## src/rtl/pipe_hazard_ctrl.sv

```systemverilog
// Hazard controller for a 5-stage in-order pipeline: load-use and multi-cycle MUL
// interlocks, branch flush, registered forwarding selects and a stall counter.
module pipe_hazard_ctrl #(
  parameter int DW      = 32,
  parameter int RAW     = 5,
  parameter int MUL_LAT = 3,
  parameter int FWD_EN  = 1
) (
  input  logic           clk1,
  input  logic           rst_n,
  input  logic           id_valid,
  input  logic [RAW-1:0] id_rs,
  input  logic [RAW-1:0] id_rt,
  input  logic           id_rs_used,
  input  logic           id_rt_used,
  input  logic           id_wr_en,
  input  logic [RAW-1:0] id_dest,
  input  logic           id_is_load,
  input  logic           id_is_mul,
  input  logic           branch_taken,
  output logic           stall_if,
  output logic           bubble_ex,
  output logic           ex_hold,
  output logic           flush,
  output logic [1:0]     fwd_a_sel,
  output logic [1:0]     fwd_b_sel,
  output logic [15:0]    stall_cnt
);

  localparam int BW  = (MUL_LAT > 1) ? $clog2(MUL_LAT) : 1;
  localparam bit FWD = (FWD_EN != 0);
  localparam logic [BW-1:0] BUSY_INIT = BW'(MUL_LAT - 1);

  if (MUL_LAT < 1 || MUL_LAT > 8 || DW < 1) begin : g_param_check
    $error("pipe_hazard_ctrl: MUL_LAT must be 1..8 and DW positive");
  end

  typedef struct packed {
    logic           vld;
    logic           wr;
    logic [RAW-1:0] dest;
    logic           ld;
  } slot_t;

  // Scoreboard: p0 = EX, p1 = MEM, p2 = WB
  slot_t           slot_p0_q, slot_p1_q, slot_p2_q, slot_p0_d;
  logic [BW-1:0]   busy_q, busy_d;
  logic [1:0]      fwd_a_q, fwd_a_d, fwd_b_q, fwd_b_d;
  logic [15:0]     cnt_q, cnt_d;
  logic [2:0]      a_hit, b_hit;
  logic            rs_use, rt_use, data_hz, adv;

  function automatic logic slot_hit(input slot_t s, input logic [RAW-1:0] src, input logic used);
    return used && s.vld && s.wr && (s.dest != '0) && (s.dest == src);
  endfunction

  // Youngest producer wins: EX over MEM over WB.
  function automatic logic [1:0] fwd_code(input logic [2:0] hit);
    if (hit[0])      return 2'b01;
    else if (hit[1]) return 2'b10;
    else if (hit[2]) return 2'b11;
    return 2'b00;
  endfunction

  assign rs_use = id_valid & id_rs_used;
  assign rt_use = id_valid & id_rt_used;
  assign a_hit  = {slot_hit(slot_p2_q, id_rs, rs_use), slot_hit(slot_p1_q, id_rs, rs_use),
                   slot_hit(slot_p0_q, id_rs, rs_use)};
  assign b_hit  = {slot_hit(slot_p2_q, id_rt, rt_use), slot_hit(slot_p1_q, id_rt, rt_use),
                   slot_hit(slot_p0_q, id_rt, rt_use)};
  assign data_hz = FWD ? (slot_p0_q.ld & (a_hit[0] | b_hit[0])) : ((|a_hit) | (|b_hit));

  // Hazard outputs; a taken branch overrides every interlock.
  always_comb begin
    flush     = branch_taken;
    ex_hold   = 1'b0;
    stall_if  = 1'b0;
    bubble_ex = 1'b0;
    if (!branch_taken) begin
      ex_hold   = (busy_q != '0);
      stall_if  = ex_hold | data_hz;
      bubble_ex = ~ex_hold & data_hz;
    end
  end

  assign adv = ~ex_hold;

  always_comb begin
    slot_p0_d = slot_p0_q;
    busy_d    = busy_q;
    fwd_a_d   = fwd_a_q;
    fwd_b_d   = fwd_b_q;
    if (branch_taken) begin
      slot_p0_d = '0;
      busy_d    = '0;
      fwd_a_d   = 2'b00;
      fwd_b_d   = 2'b00;
    end else if (ex_hold) begin
      busy_d = busy_q - BW'(1);
    end else if (bubble_ex) begin
      slot_p0_d = '0;
      busy_d    = '0;
      fwd_a_d   = 2'b00;
      fwd_b_d   = 2'b00;
    end else begin
      slot_p0_d.vld  = id_valid;
      slot_p0_d.wr   = id_wr_en;
      slot_p0_d.dest = id_dest;
      slot_p0_d.ld   = id_is_load;
      busy_d  = (id_valid && id_is_mul) ? BUSY_INIT : '0;
      fwd_a_d = FWD ? fwd_code(a_hit) : 2'b00;
      fwd_b_d = FWD ? fwd_code(b_hit) : 2'b00;
    end
    cnt_d = (stall_if && cnt_q != 16'hFFFF) ? cnt_q + 16'd1 : cnt_q;
  end

  always_ff @(posedge clk1 or negedge rst_n) begin
    if (!rst_n) begin
      slot_p0_q <= '0;
      slot_p1_q <= '0;
      slot_p2_q <= '0;
      busy_q    <= '0;
      fwd_a_q   <= 2'b00;
      fwd_b_q   <= 2'b00;
      cnt_q     <= 16'd0;
    end else begin
      slot_p0_q <= slot_p0_d;
      if (adv) begin
        slot_p1_q <= slot_p0_q;
        slot_p2_q <= slot_p1_q;
      end
      busy_q  <= busy_d;
      fwd_a_q <= fwd_a_d;
      fwd_b_q <= fwd_b_d;
      cnt_q   <= cnt_d;
    end
  end

  assign fwd_a_sel = fwd_a_q;
  assign fwd_b_sel = fwd_b_q;
  assign stall_cnt = cnt_q;

endmodule

```

## config.mk

```make
export PLATFORM = asap7
export DESIGN_NAME = pipe_hazard_ctrl
export DESIGN_NICKNAME = d
export VERILOG_FILES = /design/src/rtl/pipe_hazard_ctrl.sv
export SDC_FILE = /design/constraint.sdc
export NUM_CORES = 1
export LEC_CHECK = 0
export BUFFER_PORTS_ARGS = -buffer_cell BUFx4_ASAP7_75t_R
export CORE_MARGIN = 1
export CORE_UTILIZATION = 25
export CORNER = WC
export DETAILED_ROUTE_END_ITERATION = 10
export GPL_TIMING_DRIVEN = 0
export PLACE_DENSITY = 0.4
export SYNTH_ARGS = -nofsm -noshare
export SYNTH_HDL_FRONTEND = slang
export SYNTH_SLANG_ARGS = --single-unit
```

## constraint.sdc

```tcl
# times in ps, capacitances in fF
create_clock -name clk1 -period 590 [get_ports clk1]
set_input_delay 59 -clock clk1 [delete_from_list [all_inputs] [get_ports clk1]]
set_output_delay 59 -clock clk1 [all_outputs]
set_load 10 [all_outputs]
```

### Word-level counts from Yosys, hierarchy flattened

Index checks and enable logic that the tools add are counted.

| storage, ports and cells | value |
|---|---|
| flip-flop bits (word level) | 44 |
| word-level logic and storage cells | 97 |
| output and inout bits | 24 |
| bits of input ports | 24 |

| operators by class | value |
|---|---|
| reductions and logical operators | 30 |
| bitwise operators | 7 |
| mux-type cells | 36 |
| $add $sub $neg | 2 |
| equal/unequal tests | 8 |

Operators with widths:

| cell | count |
|---|---|
| 2-bit two-way mux | 18 |
| 5-bit equality test | 6 |
| 1-bit logical AND | 26 |
| 8-bit two-way mux | 3 |
| 16-bit by 1-bit adder with 16-bit output (second input constant) | 1 |
| 16-bit != test (second input constant) | 1 |
| 1-bit two-way mux | 15 |
| 5-bit nonzero test | 3 |
| 1-bit bitwise AND | 4 |
| 2-bit != test (second input constant) | 1 |
| 1-bit OR | 2 |
| 2-bit nonzero test | 1 |
| 2-bit by 1-bit subtractor with 2-bit output (second input constant) | 1 |
| 1-bit inverter | 1 |

### Depth between registers and ports, before layout

Gate-level depths: netlist of the first run.

| logic depth | value |
|---|---|
| depth after elaboration | 16 |
| mapped depth | 7 |

### Least setup slack after synthesis of the first run

OpenSTA, ideal clock, no wires.

| path | value |
|---|---|
| path kind | flip-flop to flip-flop |
| from | reg slot_p0_q[3] in the netlist's numbering |
| to | reg cnt_q[2], in the netlist stall_cnt[2] |
| setup slack | 96.8 ps |
| data arrival time | 454.1 ps |
| stages on the path, launching flop included | 8 |
| path through | DFFASRHQNx1 AND5x1 OR5x1 OA22x2 AOI21x1 BUFx6f AND3x2 XNOR2x1 |

| on the way | value |
|---|---|
| word-level cells in the longest chain between the ends | 8 |

Ends and longest elaborated chain:

| what | RTL line | text |
|---|---|---|
| from (decl) | 46 | `slot_t slot_p0_q, slot_p1_q, slot_p2_q, slot_p0_d;` |
| from (signal assigned) | 127 | `slot_p0_q <= slot_p0_d;` |
| 5-bit nonzero test | 54 | `return used && s.vld && s.wr && (s.dest != '0) && (s.dest == src);` |
| 1-bit logical AND (2 in a row) | 54 |  |
| 1-bit OR * | 71 | `assign data_hz = FWD ? (slot_p0_q.ld & (a_hit[0] \| b_hit[0])) : ((\|a_hit) \| (\|b_hit));` |
| 1-bit bitwise AND * | 71 |  |
| 1-bit OR * | 81 | `stall_if = ex_hold \| data_hz;` |
| 1-bit two-way mux * | 79 | `if (!branch_taken) begin` |
| 1-bit logical AND * | 114 | `cnt_d = (stall_if && cnt_q != 16'hFFFF) ? cnt_q + 16'd1 : cnt_q;` |
| to (signal assigned) | 135 | `cnt_q <= cnt_d;` |
| to (decl) | 49 | `logic [15:0] cnt_q, cnt_d;` |

Mark *: on every way between the ends. The rest lies on a longest branch, timed or not.
A chain may end at the register's enable or synchronous reset.

### Worst setup path after layout of the first run

| path | value |
|---|---|
| from | reg slot_p0_q[1] in the netlist's numbering |
| to | out bubble_ex |

| on the way | value |
|---|---|
| word-level cells in the longest chain between the ends | 7 |

Ends and longest elaborated chain:

| what | RTL line | text |
|---|---|---|
| 5-bit nonzero test | 54 |  |
| 1-bit logical AND (2 in a row) | 54 |  |
| 1-bit OR * | 71 |  |
| 1-bit bitwise AND * | 71 |  |
| 1-bit bitwise AND * | 82 | `bubble_ex = ~ex_hold & data_hz;` |
| 1-bit two-way mux * | 79 |  |
| to (decl) | 22 | `output logic bubble_ex,` |

Marks and branches as above.

==> results.json, run 1 <==
{
  "run_status": "finished, final reports clean",
  "fin_setup_tns_ps": 0,
  "rr_worst_depth": 8,
  "path_depth": 6,
  "grt_pass1_wl_um": 1380,
  "grt_max_degree": 45,
  "p_leak_nw": 498,
  "final_util": 0.330,
  "pwr-share-comb": 0.396,
  "syn_inst": 240,
  "cts_buffers": 5,
  "netlist_area_um2": 37.8,
  "path_cells": "XNOR2x2 -> OR4x1 -> OR4x1 -> AO21x1 -> NOR2x1 -> BUFx6f",
  "clkSlewWorstSetupHoldPaths_ps": 39,
  "fill_cells": 725,
  "hold_viol_final": 0,
  "viasPerCell": 5.91,
  "critPathKind": "reg2out",
  "timing.hold.ws_ps": 8.33,
  "slew_viol_final": 0,
  "path_buf_inv": 1,
  "synthArstFlopShare": 1.00,
  "clk_latency_ps": 87,
  "synthTopCellsByCount": "DFFASRHQNx1, INVx1, XNOR2x2",
  "cp_data_required_time_ps": 531,
  "powerDensity_mw_per_mm2": 4090,
  "hold_class": "in2reg",
  "vias": 2606,
  "fmax_mhz": 1740,
  "max-cap-violations": 0,
  "dpl_worst_slack_ps": 50.3,
  "gp_congestion": 0.543,
  "seq_area_um2": 16.7,
  "numPortBuffers": 47,
  "drive_gt1_frac": 0.427,
  "irDropWorstVdd_mv": 0.887,
  "hold_start": "id_dest[1]",
  "slowest_delay_ps": 123,
  "start_kind": "flop",
  "synth_cell_types": 34,
  "yosysMostFrequentCell": "DFFASRHQNx1",
  "num_rows": 45,
  "fp.dieW_um": 14.3,
  "cts_tree": "done",
  "p_seq_frac": 0.388,
  "wl_per_cell_um": 2.02,
  "timing.rr.start": "slot_p0_q[5]",
  "insertedDiodeCount": 0,
  "multiInputGateArea_um2": 19.0,
  "hpwl_um": 666,
  "yosys_warnings": 1,
  "min_period_ps": 573,
  "pwr-share-clk": 0.216,
  "final_antenna_net_count": 0,
  "timing.critical_path.mode_cell": "OR4x1",
  "critPathTopFamily": "simple AND/OR/NAND/NOR gates",
  "synth.area.top_cells": "DFFASRHQNx1, XNOR2x2, INVx1, XOR2x2, AO22x2",
  "rrSetupSlack_ps": 37,
  "dr.pass1.iters": 2,
  "nets": 374,
  "holdPathStages": 2,
  "ys_seq_area_frac": 0.441,
  "fp.dieH_um": 14.3,
  "area_growth_pct": 30.2,
  "routed_wl_um": 891,
  "tightest_slew_ps": 171,
  "overflow": 0,
  "avgSynthCellArea_um2": 0.158,
  "p_sw_w": 0.0000816,
  "path_max_fanout": 4,
  "critPathCaptureType": "output pin",
  "finalWorstSetupSlack_ps": 16.9,
  "cts_sinks": 44,
  "rsz0062_at_grt": "no",
  "drt_iter0_drc": 46,
  "finClkSkew_ps": 5.90,
  "whs_endpoint": "slot_p0_q[2]",
  "finalSetupViolations": 0,
  "internal_power_w": 0.000119,
  "cts.htree.levels": 2,
  "grt_use_total": 0.0549,
  "synth-seq-cells": 44,
  "instances_no_fill": 441,
  "swShare": 0.406,
  "worstPathArrival_ps": 514,
  "clockBufferDepth": 2,
  "synth-main-ff-cell": "DFFASRHQNx1",
  "io_pins": 48,
  "finalCritPeriodShare": 0.971,
  "grt_pass1_vias": 2462,
  "slew_headroom": 0.466,
  "synthDominantCellAreaShare": 0.441,
  "start_util": 0.254,
  "synth_largest_area_cell": "DFFASRHQNx1",
  "crit_slowest_cell": "DFFASRHQNx1",
  "fp.coreArea_um2": 149,
  "drc": 0,
  "die-area_um2": 204,
  "r2r-end": "stall_cnt[5]",
  "dpl.cell_count": 420,
  "cts.root.buffer_cell": "BUFx4"
}
==> worst max path at each step <==
stage	start	slack, ps	endpoint
finish	slot_p0_q[1]	17	bubble_ex
global route	slot_p0_q[1]	0.4	bubble_ex
CTS	slot_p0_q[4]	0.6	bubble_ex
detailed placement	slot_p0_q[1]	50	stall_cnt[11]
global placement	slot_p0_q[1]	55	stall_cnt[11]
floorplan	slot_p0_q[3]	97	stall_cnt[2]
==> cell usage in the layout, fill, tap and decap left out, types with 10 or more instances in the layout <==
cell type / count
AND2x2: 11
AO22x2: 10
AOI21x1: 11
BUFx2: 19
BUFx4: 50
DFFASRHQNx1: 44
INVx1: 35
NAND2x1: 11
OR4x1: 11
TIEHIx1: 44
XNOR2x2: 23
XOR2x2: 10
==> flip-flops by register name (all words and copies together) (netlist names) <==
name       cells
stall_cnt     16
slot_p0_q      8
fwd_b_sel      2
busy_q         2
slot_p1_q      7
slot_p2_q      7
fwd_a_sel      2
==> stage by stage <==
step	instance area [um2]	total power, W
final	49.2	0.000201
after global routing	49.2	0.000211
after CTS	48.3	0.000203
after detailed placement	47.1	0.000158
after global placement	47.1	0.000158
after floorplan	39.7	0.000137
==> per-layer routing <==
layer / vias up / wire length, um / GRT usage
M5: 0 / 12 / 0.0126
M4: 19 / 56 / 0.0275
M1: 973 / - / -
M6: 0 / 0 / 0
M2: 1525 / 397 / 0.127
M7: - / 0 / 0
M3: 89 / 425 / 0.102
==> power groups by stage <==
stage	clock (W)	combinational [W]	sequential, W
floorplan	0	0.0000600	0.0000775
global placement	0	0.0000781	0.0000801
detailed placement	0	0.0000783	0.0000800
CTS	0.0000452	0.0000790	0.0000784
global route	0.0000483	0.0000828	0.0000795
finish	0.0000435	0.0000796	0.0000781
==> layout make-up <==
class | count | share of cell area
Multi-Input combinational cell | 150 | 0.385
Sequential cell | 44 | 0.339
Timing Repair Buffer | 60 | 0.119
Tap cell | 90 | 0.0533
Tie cell | 44 | 0.0391
Inverter | 37 | 0.0335
Clock buffer | 6 | 0.0139
Buffer | 8 | 0.0136
Clock inverter | 2 | 0.00356
==> logic make-up (layout without fill, tap and decap cells) <==
family | after synthesis | after routing | synth area share
other cells | 1 | 44 | 0.00116
flops | 44 | 44 | 0.441
compound gates | 43 | 43 | 0.146
xor+xnor | 41 | 41 | 0.177
buf+inv | 45 | 113 | 0.0605
simple gates | 66 | 66 | 0.174
==> repair_timing <==
item | in CTS | in global routing
hold endpoints to repair | 1 | 3
gates resized for setup | 0 | 7
pin swaps | 4 | 5
hold buffers | 1 | 3
endpoints found under the setup margin | 2 | 3
setup buffers | 4 | 5
Note: power is estimated with default switching activity, not from simulation.
==> inputs of run 2 (changes only) <==
- CORE_UTILIZATION: 25 -> 40
- PLACE_DENSITY: 0.4 -> 0.57
==> results.json, run 2 (synthesis results as in run 1) <==
{
  "run_status": "finished, final reports clean",
  "path_depth": 6,
  "path_buf_inv": 2,
  "wl_per_cell_um": 1.79,
  "slew_headroom": 0.484,
  "vias": 2564,
  "path_cells": "AND5x1 -> OR5x1 -> OA22x2 -> OA31x2 -> INVx1 -> BUFx4",
  "hold_viol_final": 0,
  "cts_sinks": 44,
  "rr_worst_depth": 7,
  "start_util": 0.414,
  "fin_setup_tns_ps": 0,
  "clockBufferDepth": 2,
  "finish.instance_area_um2": 47.8,
  "fp.dieH_um": 11.7,
  "fp.dieW_um": 11.7,
  "path_max_fanout": 4,
  "drt_iter0_drc": 41,
  "critPathTopFamily": "simple AND/OR/NAND/NOR gates",
  "routed_wl_um": 745,
  "die-area_um2": 137,
  "critPathKind": "reg2out",
  "cp_data_required_time_ps": 531,
  "gp_congestion": 0.582,
  "clk_latency_ps": 82,
  "num_rows": 35,
  "p_leak_nw": 482,
  "cts_tree": "done",
  "tightest_slew_ps": 165,
  "final_common_cell": "BUFx4",
  "clkSlewWorstSetupHoldPaths_ps": 63,
  "final_antenna_net_count": 0,
  "grt_max_degree": 45,
  "finalSetupViolations": 0,
  "hpwl_um": 581,
  "area_growth_pct": 26.5,
  "cts.root.buffer_cell": "BUFx2",
  "irDropWorstVdd_mv": 1.19,
  "critPathCaptureType": "output pin",
  "holdPathStages": 2,
  "viasPerCell": 6.16,
  "hold_class": "in2reg",
  "slowest_delay_ps": 130,
  "worstPathArrival_ps": 515,
  "finalCritPeriodShare": 0.974,
  "nets": 369,
  "grt_pass1_vias": 2489,
  "grt_use_total": 0.0684,
  "cts.htree.levels": 2,
  "fmax_mhz": 1740,
  "dr.pass1.iters": 2,
  "drc": 0,
  "overflow": 0,
  "place_area_um2": 46.5,
  "final_cell_mix": "BUFx4, DFFASRHQNx1, TIEHIx1",
  "max-cap-violations": 0,
  "fp.coreArea_um2": 91.3,
  "cts_buffers": 5,
  "start_kind": "flop",
  "insertedDiodeCount": 0,
  "powerDensity_mw_per_mm2": 4000,
  "slew_viol_final": 0,
  "numPortBuffers": 47,
  "drive_gt1_frac": 0.410,
  "largest_reg_flops": 16,
  "rsz0062_at_grt": "no",
  "crit_slowest_cell": "DFFASRHQNx1",
  "min_period_ps": 574,
  "io_pins": 48,
  "finClkSkew_ps": 9.21,
  "grt_pass1_wl_um": 1200
}
[run 2: cell count changes in the layout (fill, tap and decap cells not counted), moves of 2 or more]
cell / before / now
BUFx6f: 3 / 1
BUFx4: 50 / 46
INVx1: 35 / 37
INVx2: 2 / 0
[run 2: repair_timing]
action,in CTS,in global routing
pin swaps,3,4
hold endpoints to repair,19,4
hold buffers,1,4
gates resized for setup,0,2
setup endpoints to repair,1,3
setup buffers,1,2
[run 2: worst register-to-register path: stages, from the launching register on]
cell and delay, ps:
DFFASRHQNx1 130, AND5x1 62, OR5x1 77, OA22x2 50, AOI21x1 44, BUFx6f 49
AND3x4 47, XNOR2x1 32
[run 2: path summary, 6_finish.rpt]
path                              startpoint           end  slack, ps
worst max-delay path            slot_p0_q[3]      stall_if         16
worst min-delay path              id_dest[3]  slot_p0_q[4]          7
worst max register to register  slot_p0_q[3]  stall_cnt[7]         71
worst min register to register  slot_p2_q[6]  slot_p2_q[6]         80
max in group asynchronous              rst_n  slot_p0_q[1]        519
min in group asynchronous              rst_n  stall_cnt[7]         18
[run 2: power breakdown]
part | internal, W | switching, W | total (W)
logic | 0.0000344 | 0.0000434 | 0.0000781
registers | 0.0000660 | 0.0000117 | 0.0000778
clock network | 0.0000133 | 0.0000222 | 0.0000355
[run 2: layer usage]
metal / vias up / track usage / wire length, um
M2: 1454 / 0.154 / 299
M6: 0 / 0 / 0
M5: 0 / 0.0198 / 24
M4: 27 / 0.0206 / 55
M7: - / 0 / 0
M3: 120 / 0.139 / 365
M1: 963 / - / -
[run 2: stage by stage]
stage | hold WS [ps] | std cells | utilization | setup slack [ps] | power, W
after floorplan | 30.8 | 283 | - | 96.8 | 0.000137
after global placement | 82.7 | 400 | 0.509 | 59.2 | 0.000157
after detailed placement | 83.2 | 400 | 0.509 | 58.5 | 0.000157
after CTS | 2.76 | 410 | 0.519 | 3.07 | 0.000193
after global routing | 1.21 | 416 | 0.524 | 1.24 | 0.000199
final | 7.31 | 416 | 0.524 | 15.6 | 0.000191
[run 2: final cells by class]
class / instances / area [um2]
flip-flops and latches: 44 / 16.7
tie cells: 44 / 1.92
clock buffers: 7 / 0.612
repair buffers: 55 / 5.39
fillers: 531 / 43.5
inverters: 37 / 1.62
multi-input cells: 150 / 18.8
plain buffers: 8 / 0.685
clock inverters: 1 / 0.0875
well taps: 70 / 2.04
==> inputs of run 3 (changes only) <==
- CORE_ASPECT_RATIO: default -> 0.7
- SETUP_SLACK_MARGIN: default -> 40.0
==> results.json, run 3 (synthesis results as in run 1) <==
{
  "critPathKind": "reg2out",
  "grt_pass1_vias": 2377,
  "fp.dieH_um": 10.1,
  "fp.coreArea_um2": 90.5,
  "nets": 366,
  "largest_reg_flops": 16,
  "start_kind": "flop",
  "slew_viol_final": 0,
  "rsz0062_at_grt": "yes",
  "io_pins": 48,
  "wl_per_cell_um": 1.94,
  "start_util": 0.418,
  "dpl.cell_count": 388,
  "cts.htree.levels": 2,
  "crit_slowest_cell": "DFFASRHQNx1",
  "path_max_fanout": 4,
  "drc": 0,
  "grt_use_total": 0.0735,
  "finClkSkew_ps": 5.44,
  "timing.critical_path.mode_cell": "OR4x1",
  "finalSetupViolations": 0,
  "num_rows": 29,
  "drt_iter0_drc": 68,
  "worstPathArrival_ps": 496,
  "final_antenna_net_count": 0,
  "grt_pass1_wl_um": 1230,
  "critPathTopFamily": "simple AND/OR/NAND/NOR gates",
  "clockBufferDepth": 2,
  "min_period_ps": 555,
  "gp_congestion": 0.548,
  "place_area_um2": 46.2,
  "slew_headroom": 0.489,
  "cts_sinks": 44,
  "overflow": 0,
  "vias": 2608,
  "routed_wl_um": 777,
  "grt_max_degree": 45,
  "area_growth_pct": 25.6,
  "p_leak_nw": 490,
  "clk_latency_ps": 83,
  "crit_path_start": "slot_p0_q[5]",
  "slowest_delay_ps": 117,
  "hpwl_um": 609,
  "die-area_um2": 138,
  "hold_viol_final": 2,
  "cts.root.buffer_cell": "BUFx4",
  "numPortBuffers": 47,
  "irDropWorstVdd_mv": 1.17,
  "path_cells": "XNOR2x2 -> OR4x1 -> OR4x1 -> AO21x1 -> NOR2x1 -> BUFx6f",
  "fill_cells": 523,
  "clkSlewWorstSetupHoldPaths_ps": 39,
  "dr.pass1.iters": 3,
  "cts_tree": "done",
  "timing.rr.start": "slot_p0_q[3]",
  "tightest_slew_ps": 164,
  "critPathCaptureType": "output pin",
  "fmax_mhz": 1800,
  "final_common_cell": "BUFx4",
  "insertedDiodeCount": 0,
  "finish.instance_area_um2": 47.5,
  "path_buf_inv": 1,
  "final_cell_mix": "BUFx4, DFFASRHQNx1, TIEHIx1",
  "fin_setup_tns_ps": 0,
  "final_util": 0.525,
  "run_status": "finished with violations",
  "hold_class": "in2async",
  "cts_buffers": 5,
  "max-cap-violations": 0,
  "viasPerCell": 6.52,
  "timing.hold.ws_ps": -0.630,
  "cp_data_required_time_ps": 531,
  "instances_no_fill": 400,
  "powerDensity_mw_per_mm2": 4170,
  "violations": "hold timing",
  "finalCritPeriodShare": 0.941,
  "fp.dieW_um": 13.6,
  "drive_gt1_frac": 0.409
}
[run 3: cell count changes in the layout (fill, tap and decap cells not counted)]
cell	before	now
BUFx10	0	1
INVx1	37	35
INVx2	0	2
BUFx4f	1	0
BUFx6f	1	3
BUFx2	19	10
BUFx8	1	0
BUFx4	46	50
[run 3: path summary, 6_finish.rpt]
| check | to | slack (ps) | cells after the start |
|---|---|---|---|
| hold reg to reg | stall_cnt[15] | 86 | 1 |
| setup reg to reg | stall_cnt[11] | 65 | 7 |
| setup / recovery | bubble_ex | 35 | 6 |
| max in group asynchronous | fwd_b_sel[1] | 540 | 1 |
| hold / removal | slot_p2_q[2] | -0.6 | 1 |
| min in group clk1 | slot_p0_q[6] | 10 | 2 |
[run 3: report_power, final]
part / switching, W / internal [W]
Sequential: 0.0000120 / 0.0000662
Combinational: 0.0000439 / 0.0000343
Clock: 0.0000226 / 0.0000183
Total: 0.0000785 / 0.000119
[run 3: per-stage QoR]
| stage | setup slack (ps) | power, W |
|---|---|---|
| floorplan | 96.8 | 0.000137 |
| global placement | 57.0 | 0.000158 |
| detailed placement | 53.9 | 0.000158 |
| CTS | 29.5 | 0.000199 |
| global route | 19.8 | 0.000205 |
| finish | 34.7 | 0.000198 |
[run 3: layout make-up]
class / count / area (um2) / area share
Tap cell: 58 / 1.69 / 0.0356
Multi-Input combinational cell: 150 / 18.8 / 0.396
Clock inverter: 1 / 0.0875 / 0.00184
Sequential cell: 44 / 16.7 / 0.351
Clock buffer: 6 / 0.714 / 0.0150
Timing Repair Buffer: 52 / 5.25 / 0.111
Inverter: 37 / 1.65 / 0.0347
Tie cell: 44 / 1.92 / 0.0405
Buffer: 8 / 0.685 / 0.0144
[run 3: per-layer routing]
layer	up-vias	global-route usage	wire [um]
M2	1474	0.196	373
M5	0	0.0226	31
M1	956	-	-
M4	37	0.0230	55
M6	0	0	0
M7	-	0	0
M3	141	0.122	317
[run 3: repair_timing]
item,CTS,global route
gates resized for setup,7,0
hold buffers,0,0
pin swaps,9,4
setup endpoints to repair,3,2
setup buffers,3,2
cloned,0,0
[run 3: worst register-to-register path, stage delays in order (launching register included)]
cell and delay, ps:
DFFASRHQNx1 126, AND5x1 65, OR5x1 77, OA22x2 49
AOI21x1 46, BUFx6f 51, AND3x1 47, XNOR2x1 34
